`src/rtl/axi_lite_protocol_checker_chan.sv`:
```
`default_nettype none
// +-----------------------------------------------------------------------+
// | Module : axi_chk_chan                                                  |
// | One VALID/READY channel monitor: valid drop, payload change, timeout.  |
// | Rev    : 1.0                                                           |
// +-----------------------------------------------------------------------+
module axi_chk_chan #(
  parameter int PAYLOAD_W      = 32,
  parameter int TIMEOUT_CYCLES = 1024
) (
  input  logic                 clk,
  input  logic                 rst,
  input  logic                 i_valid,
  input  logic                 i_ready,
  input  logic [PAYLOAD_W-1:0] i_payload,
  output logic                 o_drop,
  output logic                 o_unstable,
  output logic                 o_timeout
);

  localparam int c_tw = $clog2(TIMEOUT_CYCLES + 1);
  localparam logic [c_tw-1:0] c_wait_lim  = c_tw'(TIMEOUT_CYCLES);
  localparam logic [c_tw-1:0] c_wait_last = c_tw'(TIMEOUT_CYCLES - 1);

  logic                 r_prev_valid;
  logic                 r_prev_ready;
  logic [PAYLOAD_W-1:0] r_prev_payload;
  logic [c_tw-1:0]      r_wait;
  logic                 w_held;
  logic                 w_stall;

  // Zeroed previous-sample registers make the first post-reset cycle check-free.
  assign w_held  = r_prev_valid & ~r_prev_ready;
  assign w_stall = i_valid & ~i_ready;

  // Payload compare only while VALID is still up; a drop is reported on its own.
  assign o_drop     = w_held & ~i_valid;
  assign o_unstable = w_held & i_valid & (i_payload != r_prev_payload);
  assign o_timeout  = w_stall & (r_wait == c_wait_last);

  always_ff @(posedge clk) begin
    if (rst) begin
      r_prev_valid   <= 1'b0;
      r_prev_ready   <= 1'b0;
      r_prev_payload <= '0;
      r_wait         <= '0;
    end else begin
      r_prev_valid   <= i_valid;
      r_prev_ready   <= i_ready;
      r_prev_payload <= i_payload;
      if (!w_stall)
        r_wait <= '0;
      else if (r_wait != c_wait_lim)
        r_wait <= r_wait + c_tw'(1);
    end
  end

endmodule
`default_nettype wire

```
`config.mk`:
```
export PLATFORM = ihp-sg13g2
export DESIGN_NAME = axi_chk_chan
export DESIGN_NICKNAME = d
export VERILOG_FILES = /design/src/rtl/axi_lite_protocol_checker_chan.sv
export SDC_FILE = /design/constraint.sdc
export NUM_CORES = 1
export LEC_CHECK = 0
export CAP_MARGIN = 20
export CORE_MARGIN = 25
export CORE_UTILIZATION = 45
export DETAILED_ROUTE_END_ITERATION = 10
export DONT_BUFFER_PORTS = 1
export SETUP_SLACK_MARGIN = 0.1
export SYNTH_ARGS = -nofsm -noshare
export SYNTH_HDL_FRONTEND = slang
export SYNTH_SLANG_ARGS = --single-unit
```
`constraint.sdc`:
```
create_clock -name clk -period 1.65 [get_ports clk]
set_input_delay 0 -clock clk [delete_from_list [all_inputs] [get_ports clk]]
set_output_delay 0 -clock clk [all_outputs]
set_load 0.01 [all_outputs]
```
==> results of run 1 <==
## area by class of cell
cell class | count | area, µm²
Fill cell | 418 | 3090
Multi-Input combinational cell | 118 | 1320
Tie cell | 45 | 327
Clock buffer | 9 | 131
Inverter | 2 | 10.9
Timing Repair Buffer | 42 | 622
Sequential cell | 45 | 2200
Clock inverter | 3 | 16.3
## path summary, 6_finish.rpt
kind | startpoint | endpoint | slack [ns] | depth (start not counted)
max | r_wait[0] | o_timeout | 0.45 | 3
min | i_ready | r_wait[0] | 0.01 | 3
max reg2reg | r_wait[0] | r_wait[10] | 0.64 | 4
min reg2reg | r_wait[0] | r_wait[0] | 0.34 | 1
## report_power, final
part	total, W	switching (W)	internal [W]
combinational	0.000146	0.0000515	0.0000944
sequential	0.00152	0.0000112	0.00151
clock	0.000445	0.000239	0.000206
## tightest hold or removal path, cell delays in order
cell      delay [ns]
nand2b_2        0.07
nand2b_1        0.09
nor2_1          0.04
## flip-flops by register name (all words and copies together), names as in the netlist
register,cells
r_wait,11
r_prev_valid,1
r_prev_payload,32
r_prev_ready,1
## what timing repair did
item                       CTS  global route
hold buffers                35             0
setup endpoints to repair    0             0
hold endpoints to repair    34             0
## cell usage after synthesis, drive strengths merged
| cell type | instances | area share |
|---|---|---|
| nand4 | 11 | 0.033 |
| dfrbpq | 45 | 0.61 |
| a21oi | 1 | 0.0025 |
| nand3 | 3 | 0.0076 |
| and4 | 2 | 0.0086 |
| tiehi | 1 | 0.0020 |
| nor2 | 12 | 0.024 |
| xnor2 | 34 | 0.14 |
| inv | 2 | 0.0030 |
| nor3 | 2 | 0.0050 |
| nand2 | 3 | 0.0061 |
| nor2b | 35 | 0.088 |
| buf | 5 | 0.015 |
| nor4 | 4 | 0.012 |
| nand3b | 1 | 0.0035 |
| xor2 | 8 | 0.032 |
| nand2b | 2 | 0.0066 |
## layer usage
metal / part of all wire / global-route usage
Metal5: 0 / 0
Metal4: 0.0026 / 0
Metal3: 0.40 / 0.0642
Metal2: 0.59 / 0.125
## cell families (layout without fill, tap and decap cells)
| family | Yosys count | count (layout) | synth area share |
|---|---|---|---|
| AO/OA/AOI/OAI | 1 | 1 | 0.00252 |
| XOR/XNOR | 42 | 42 | 0.169 |
| buffers and inverters | 7 | 56 | 0.0182 |
| flip-flops | 45 | 45 | 0.613 |
| other | 1 | 45 | 0.00202 |
| AND/OR/NAND/NOR | 75 | 75 | 0.195 |
## per-stage QoR
step                      hold slack, ns  setup WS (ns)  total power [W]  utilization
after floorplan                   0.0359          0.759          0.00162            -
after global placement            0.0512          0.713          0.00162        0.501
after detailed placement          0.0515          0.679          0.00162        0.501
after CTS                        0.00180          0.431          0.00213        0.594
after global routing              0.0167          0.368          0.00219        0.600
final                             0.0121          0.449          0.00211        0.600
==> run metrics, run 1 <==
status=finished clean; first-pass GRT wire length=9500 µm; grt total ovfl=0; Syn Inst Count=around 170; placed inst area=0.00387 mm²; synth warn=1; H-tree Lvls=3; cell area after synthesis=0.00360 mm²; vias per cell=slightly below 5; maximum vdd drop=0.00379 V; GPL Wtd Cong=0.499; clock sinks=45; clock latency on the worst-skew pair=roughly 0.23 ns; Iter 0 DRT Violations=46; # Taps=0; Crit path required time=1.65 ns; initial core utilization=0.466; CP Buf/Inv Count=0; largest net degree at the start of global routing=35; P_leak=219 nW; Metal3 wire len=between 2000 and 2500 µm; core footprint=about 0.0077 mm²; die height=139 µm; post-CTS setup buffers=0; MaxCap Viol Count=0; RSZ-0062 raised after global routing=no; Pwr Density=about 460 mW/mm²; wire per inst=23.4 µm; Clk pin slew, worst setup/hold paths=0.04 ns; post-synthesis sequential area ratio=0.613; Final Hold Vio Count=0; Final Cycle Share=0.728; post_cts resized=0; NumNets Final=299; placed wire-length estimate=4170 µm; Mapped Avg Cell Area=21.0 µm²; Rows=23; fin area=0.00463 mm²; worst hold path type=in2reg; Area Overhead vs Synth=28.7%; cell family with most CP delay=simple AND/OR/NAND/NOR gates; Max Freq=about 830 MHz; min cycle time layout=about 1.2 ns; synth unique cells=21; share of layout cells above drive strength 1=0.0417; # port buffers=0; Clock Path Buffers=2; Setup crit start kind=register; Post-Layout Cell Count=~260; Setup crit end kind=output pin; delay of the slowest critical-path stage=between 0.2 and 0.3 ns; vias in the first global route=1426; most frequent cells in the layout=dfrbpq_1 (45), tiehi (45), nor2b_1 (35), dlygate4sd3_1 (35), xnor2_1 (34); crit path kind=reg2out; diode count=0; Worst Clk Skew=0.00151 ns; Slew HR=0.874; Chip Width=about 140 µm; Metal2 wire length=3680 µm; CTS tree=built; drt drc=0; antenna violations before repair=0; CTS Buf Count=9; Post-DRT Antenna Nets=0; drt first pass iters=3; final WL=6190 µm; cells along the critical path=and4_1 > nand4_1 > nor4_1; critical path's slowest cell=nor4_1; pins over their fanout limit=0; Root Buffer=buf_4; #FFs+latches synth=45; routed vias=1280; # placed instances=~210; num ports=39; Setup-failing EPs final=0; maximum fanout along the worst path=7; Total GRT Usage=0.0456; setup_tns=0 ns; Die ar.=a little under 0.02 mm²; Slew Viols, Final=0; CP arrival=1.20 ns; Worst Max-Slew Pin Slew=0.316 ns; Metal4 WL=16 µm
Power figures use the tool's default switching activity.
==> run 2, diff against run 1 <==
--- a/config.mk
+++ b/config.mk
@@ -10,6 +10,7 @@
 export CORE_UTILIZATION = 45
 export DETAILED_ROUTE_END_ITERATION = 10
 export DONT_BUFFER_PORTS = 1
+export PLACE_DENSITY = 0.65
 export SETUP_SLACK_MARGIN = 0.1
 export SYNTH_ARGS = -nofsm -noshare
 export SYNTH_HDL_FRONTEND = slang
==> constraint.sdc (replaced) <==
create_clock -name clk -period 1.1 [get_ports clk]
set_input_delay 0 -clock clk [delete_from_list [all_inputs] [get_ports clk]]
set_output_delay 0 -clock clk [all_outputs]
set_load 0.01 [all_outputs]
==> run 2 against run 1 <==
  * Global-route usage grew 0.13 points
  * Sequential power rose by 51%
  * First-iteration DRC count rose by 54%
  * Setup slack lost 0.35 ns
  * Final area rose by 3.9%
  * Non-clock buffer count is 14 higher
  * Sequential share of layout area down 1.5 points
  * Wire length up 7.1%
  * Critical endpoint is now r_wait[10]
  * Largest power group unchanged
==> run metrics, run 2 (synthesis results as in run 1) <==
status=finished clean; # Taps=0 (unchanged); MaxCap Viol Count=0 (unchanged); drt first pass iters=4 (+1); Clock Path Buffers=2 (unchanged); Clk pin slew, worst setup/hold paths=0.04 ns (about the same); Total GRT Usage=0.0469 (+0.00133); Top reg by flops=r_prev_payload; delay of the slowest critical-path stage=0.20 ns (-0.09 ns); Setup-failing EPs final=0 (unchanged); min cycle time layout=around 1 ns; CP dominant cell by count=buf_1; diode count=0 (unchanged); H-tree Lvls=3 (unchanged); Final Cycle Share=0.911; share of layout cells above drive strength 1=0.0971 (+0.0555); Crit path required time=1.21 ns (-0.44 ns); Largest register FFs=32 (unchanged); Slew HR=0.918 (+0.0442); grt total ovfl=0 (unchanged); worst hold path type=in2out; CTS Buf Count=9 (unchanged); largest net degree at the start of global routing=23 (-34%); placed wire-length estimate=4200 µm (+0.69%); clock latency on the worst-skew pair=0.23 ns (about the same); Worst Clk Skew=0.000582 ns (-0.000928 ns); vias in the first global route=1480 (+3.8%); Comb pwr share=0.070 (about the same); CP arrival=1.11 ns (-0.09 ns); cells along the critical path=and4_2 > nand4_1 > buf_1 > buf_1 > xor2_1 > nor2_1; P_leak=210 nW (-4.2%); initial core utilization=0.466 (unchanged); first-pass GRT wire length=9810 µm (+3.3%); top flop regs=r_prev_payload: 32 flops, r_wait: 11 flops; num ports=39 (unchanged); Net Sw Frac=0.144 (+0.00104); Post-Layout Cell Count=278 (+5.3%); Final Hold Vio Count=0 (unchanged); fillcell total=409 (-2.2%); Rows=23 (unchanged); setup_tns=0 ns (unchanged); Setup crit end kind=register; Internal=0.00272 W (+50%); drt drc=0 (unchanged); Slew Viols, Final=0 (unchanged); Iter 0 DRT Violations=71 (+54%); NetSw=0.000457 W (+52%); critical path's slowest cell=dfrbpq_2; Die ar.=0.0194 mm² (unchanged); Setup crit start kind=register; pre-CTS WS=0.135 ns (-0.544 ns); clock power share=0.211 (about the same); GPL Wtd Cong=0.499 (unchanged); CTS tree=built; fin area=0.00481 mm² (+3.9%); Final WS setup=0.0976 ns (-0.351 ns); Max Freq=998 MHz; antenna violations before repair=0 (unchanged); Reg power frac=0.718 (-0.003); # placed instances=211 (unchanged); maximum fanout along the worst path=2 (-5); pins over their fanout limit=0 (unchanged); # port buffers=0 (unchanged); crit path kind=reg2reg; final WL=6630 µm (+7.1%); RSZ-0062 raised after global routing=yes; Worst Max-Slew Pin Slew=0.205 ns (-0.111 ns); most frequent cells in the layout=tiehi (45), dfrbpq_1 (37), dlygate4sd3_1 (36); Area Overhead vs Synth=33.7%; maximum vdd drop=0.0139 V (+270%); Design Power=0.00318 W (+50%); Hold Path Depth=1 (-2); r2r worst-path depth=6 (+2); core footprint=0.00772 mm² (unchanged); Post-DRT Antenna Nets=0 (unchanged); NumNets Final=313 (+4.7%); Root Buffer=buf_4; die height=139 µm (unchanged); placed inst area=0.00387 mm² (unchanged); Chip Width=139 µm (unchanged); clock sinks=45 (unchanged); vias per cell=4.89 (+0.83%); wire per inst=23.8 µm (+1.7%); commonest non-fill, non-tap cell in the layout=tiehi; Pwr Density=661 mW/mm² (+45%); routed vias=1359 (+6.2%)
-- run 2: changes by cell type in the layout (fill, tap and decap cells not counted), sizes merged --
cell / delta
dlygate4sd3: +1
buf: +13
-- run 2: cell type report --
type / instances / area (µm²) / area share
sequential: 45 / 2220 / 0.461
multi-input combinational: 118 / 1370 / 0.284
timing repair buffer: 56 / 742 / 0.154
tie: 45 / 327 / 0.0679
clock buffer: 9 / 131 / 0.0271
clock inverter: 3 / 16.3 / 0.00339
inverter: 2 / 10.9 / 0.00226
-- run 2: timing repair --
action | 4_1_cts | 5_1_grt
pin swaps | 11 | 7
setup buffers | 8 | 7
setup endpoints to repair | 2 | 13
gates resized for setup | 13 | 4
hold buffers | 35 | 1
endpoints found under the hold margin | 34 | 2
-- run 2: worst paths after layout --
path | from | to | slack [ns]
max | r_wait[0] | r_wait[10] | 0.1
min | i_ready | o_timeout | 0.04
max reg2reg | r_wait[0] | r_wait[10] | 0.1
min reg2reg | r_wait[9] | r_wait[9] | 0.36
-- run 2: worst max-delay path: cells and delay by family, from the launching register on --
| kind | cells | cell delay [ns] |
|---|---|---|
| buf+inv | 2 | 0.17 |
| xor+xnor | 1 | 0.09 |
| flops | 1 | 0.20 |
| simple gates | 3 | 0.42 |
-- run 2: metrics by stage --
| step | hold slack (ns) | utilization |
|---|---|---|
| floorplan | 0.0359 | - |
| global placement | 0.0512 | 0.501 |
| detailed placement | 0.0514 | 0.501 |
| CTS | 0.00719 | 0.609 |
| global route | 0.0433 | 0.623 |
| finish | 0.0373 | 0.623 |
-- run 2: power by group through the flow --
| stage | clock [W] | sequential [W] | combinational, W |
|---|---|---|---|
| finish | 0.000672 | 0.00229 | 0.000223 |
| global route | 0.000760 | 0.00229 | 0.000246 |
| CTS | 0.000695 | 0.00229 | 0.000208 |
| floorplan | 0 | 0.00231 | 0.000118 |
| detailed placement | 0 | 0.00231 | 0.000122 |
| global placement | 0 | 0.00231 | 0.000119 |
-- run 2: per-layer routing --
layer	track usage	up-vias	wire, µm
Metal2	0.128	589	3940
Metal3	0.0666	6	2660
Metal4	0	0	29
Metal1	-	764	-
Metal5	0	-	0
==> run 3, diff against run 2 <==
--- a/config.mk
+++ b/config.mk
@@ -11,6 +11,7 @@
 export DETAILED_ROUTE_END_ITERATION = 10
 export DONT_BUFFER_PORTS = 1
 export PLACE_DENSITY = 0.65
+export RECOVER_POWER = 100
 export SETUP_SLACK_MARGIN = 0.1
 export SYNTH_ARGS = -nofsm -noshare
 export SYNTH_HDL_FRONTEND = slang
==> run 3 against run 2 <==
  * First-iteration DRC count grew 14%
  * Clock-buffer cell count is the same
  * Clock power is essentially flat
  * Final area shrank 0.26%
  * Sequential power is essentially flat
  * Non-clock buffer count is the same
  * Utilization shrank 0.16 points
==> run metrics, run 3 (synthesis results as in run 1) <==
Pwr Density=663 mW/mm² (+0.28%); Net Sw Frac=0.144 (+0.000682); top flop regs=r_prev_payload: 32 flops, r_wait: 11 flops; # port buffers=0 (unchanged); delay of the slowest critical-path stage=0.19 ns (about the same); worst hold path type=in2out; maximum fanout along the worst path=1 (-1); Metal2 wire length=3940 µm (about the same); CTS Buf Count=9 (unchanged); commonest non-fill, non-tap cell in the layout=tiehi; Iter 0 DRT Violations=81 (+14%); most frequent cells in the layout=tiehi (45), dfrbpq_1 (37), dlygate4sd3_1 (36); final WL=6610 µm (-0.35%); Rows=23 (unchanged); crit path kind=reg2out; antenna violations before repair=0 (unchanged); drt first pass iters=4 (unchanged); Max Freq=998 MHz (about the same); Setup crit end kind=output pin; NumNets Final=313 (unchanged); Setup crit start kind=register; initial core utilization=0.466 (unchanged); vias in the first global route=1480 (unchanged); die height=139 µm (unchanged); num ports=39 (unchanged); status=finished clean; Comb pwr share=0.070 (about the same); drt drc=0 (unchanged); Worst Clk Skew=0.00206 ns (+0.00148 ns); Top reg by flops=r_prev_payload; pins over their fanout limit=0 (unchanged); Die ar.=0.0194 mm² (unchanged); RSZ-0062 raised after global routing=yes; maximum vdd drop=0.0139 V (about the same); CTS tree=built; Internal=0.00272 W (about the same); first-pass GRT wire length=9810 µm (unchanged); Clk pin slew, worst setup/hold paths=0.04 ns (about the same); Final Cycle Share=0.911 (about the same); critical path's slowest cell=dfrbpq_1; core footprint=0.00772 mm² (unchanged); Setup-failing EPs final=0 (unchanged); Root Buffer=buf_4; largest net degree at the start of global routing=23 (unchanged); Worst Max-Slew Pin Slew=0.205 ns (-0.000000238 ns); Chip Width=139 µm (unchanged); clock latency on the worst-skew pair=0.23 ns (about the same); vias per cell=4.90 (+0.15%); grt total ovfl=0 (unchanged); Slew HR=0.918 (unchanged); cells along the critical path=xnor2_1 > nand4_1 > nor4_2 > a21oi_2; Reg power frac=0.718 (about the same); routed vias=1361 (+0.15%); clock sinks=45 (unchanged); Total GRT Usage=0.0469 (unchanged); Metal3 wire len=2640 µm (-0.56%); Final Hold Vio Count=0 (unchanged); Clock Path Buffers=2 (unchanged); # Taps=0 (unchanged); Metal4 WL=21 µm (-28%); H-tree Lvls=3 (unchanged); GPL Wtd Cong=0.499 (unchanged); MaxCap Viol Count=0 (unchanged); wire per inst=23.8 µm (-0.35%); P_leak=210 nW (+0.25%); share of layout cells above drive strength 1=0.0899 (-0.00719); setup_tns=0 ns (unchanged); Area Overhead vs Synth=33.4%; min cycle time layout=1.00 ns (-0.000666 ns); Crit path required time=1.10 ns (-0.11 ns); clock power share=0.212 (about the same); CP arrival=1.00 ns (-0.11 ns); diode count=0 (unchanged); NetSw=0.000459 W (+0.49%); Slew Viols, Final=0 (unchanged); placed wire-length estimate=4200 µm (unchanged); Post-DRT Antenna Nets=0 (unchanged); Design Power=0.00318 W (about the same); Largest register FFs=32 (unchanged)
[run 3: cell types whose count changed in the layout (fill, tap and decap cells not counted)]
cell / change
buf_1: +1
buf_4: -1
nand2b_1: +1
nand2b_2: -1
[run 3: per-layer routing]
| metal | global-route usage | vias to the layer above | part of all wire |
|---|---|---|---|
| Metal4 | 0 | 0 | 0.0032 |
| Metal5 | 0 | - | 0 |
| Metal1 | - | 764 | - |
| Metal2 | 0.128 | 593 | 0.60 |
| Metal3 | 0.0666 | 4 | 0.40 |
[run 3: worst max-delay path: cells and delay by family, from the launching register on]
| kind | cells | cell delay (ns) |
|---|---|---|
| and+or+nand+nor | 2 | 0.37 |
| xor gates and xnor gates | 1 | 0.09 |
| AOI/OAI and AO/OA | 1 | 0.12 |
| DFF | 1 | 0.19 |
[run 3: layout make-up]
type | count | area [µm²]
clock buffer | 9 | 131
sequential | 45 | 2220
fill | 410 | 2920
inverter | 2 | 10.9
clock inverter | 3 | 16.3
timing repair buffer | 56 | 735
multi-input combinational | 118 | 1360
tie | 45 | 327
[run 3: power by group through the flow]
stage | Combinational (W) | Sequential [W] | Clock, W
CTS | 0.000208 | 0.00229 | 0.000695
global route | 0.000245 | 0.00229 | 0.000760
floorplan | 0.000118 | 0.00231 | 0
global placement | 0.000119 | 0.00231 | 0
finish | 0.000221 | 0.00229 | 0.000675
detailed placement | 0.000122 | 0.00231 | 0
[run 3: path summary, 6_finish.rpt]
kind | start | to | slack (ns) | cells after the start
max | r_prev_payload[15] | o_unstable | 0.1 | 4
min | i_ready | o_timeout | 0.04 | 1
max reg2reg | r_wait[0] | r_wait[10] | 0.1 | 6
min reg2reg | r_wait[9] | r_wait[9] | 0.36 | 2
[run 3: stage by stage]
step	std cells	worst slack (ns)	utilization	cell area, µm²	hold WS (ns)
CTS	266	0.0813	0.609	4700	0.00719
global placement	211	0.163	0.501	3870	0.0512
finish	278	0.0983	0.622	4800	0.0373
detailed placement	211	0.135	0.501	3870	0.0514
floorplan	215	0.209	-	3920	0.0359
global route	278	-0.00378	0.622	4800	0.0433
[run 3: repair_timing]
action,in CTS,in global routing
endpoints found under the hold margin,34,2
gates resized for setup,13,4
setup buffers,8,7
hold buffers,35,1
pin swaps,11,7
setup endpoints to repair,2,13
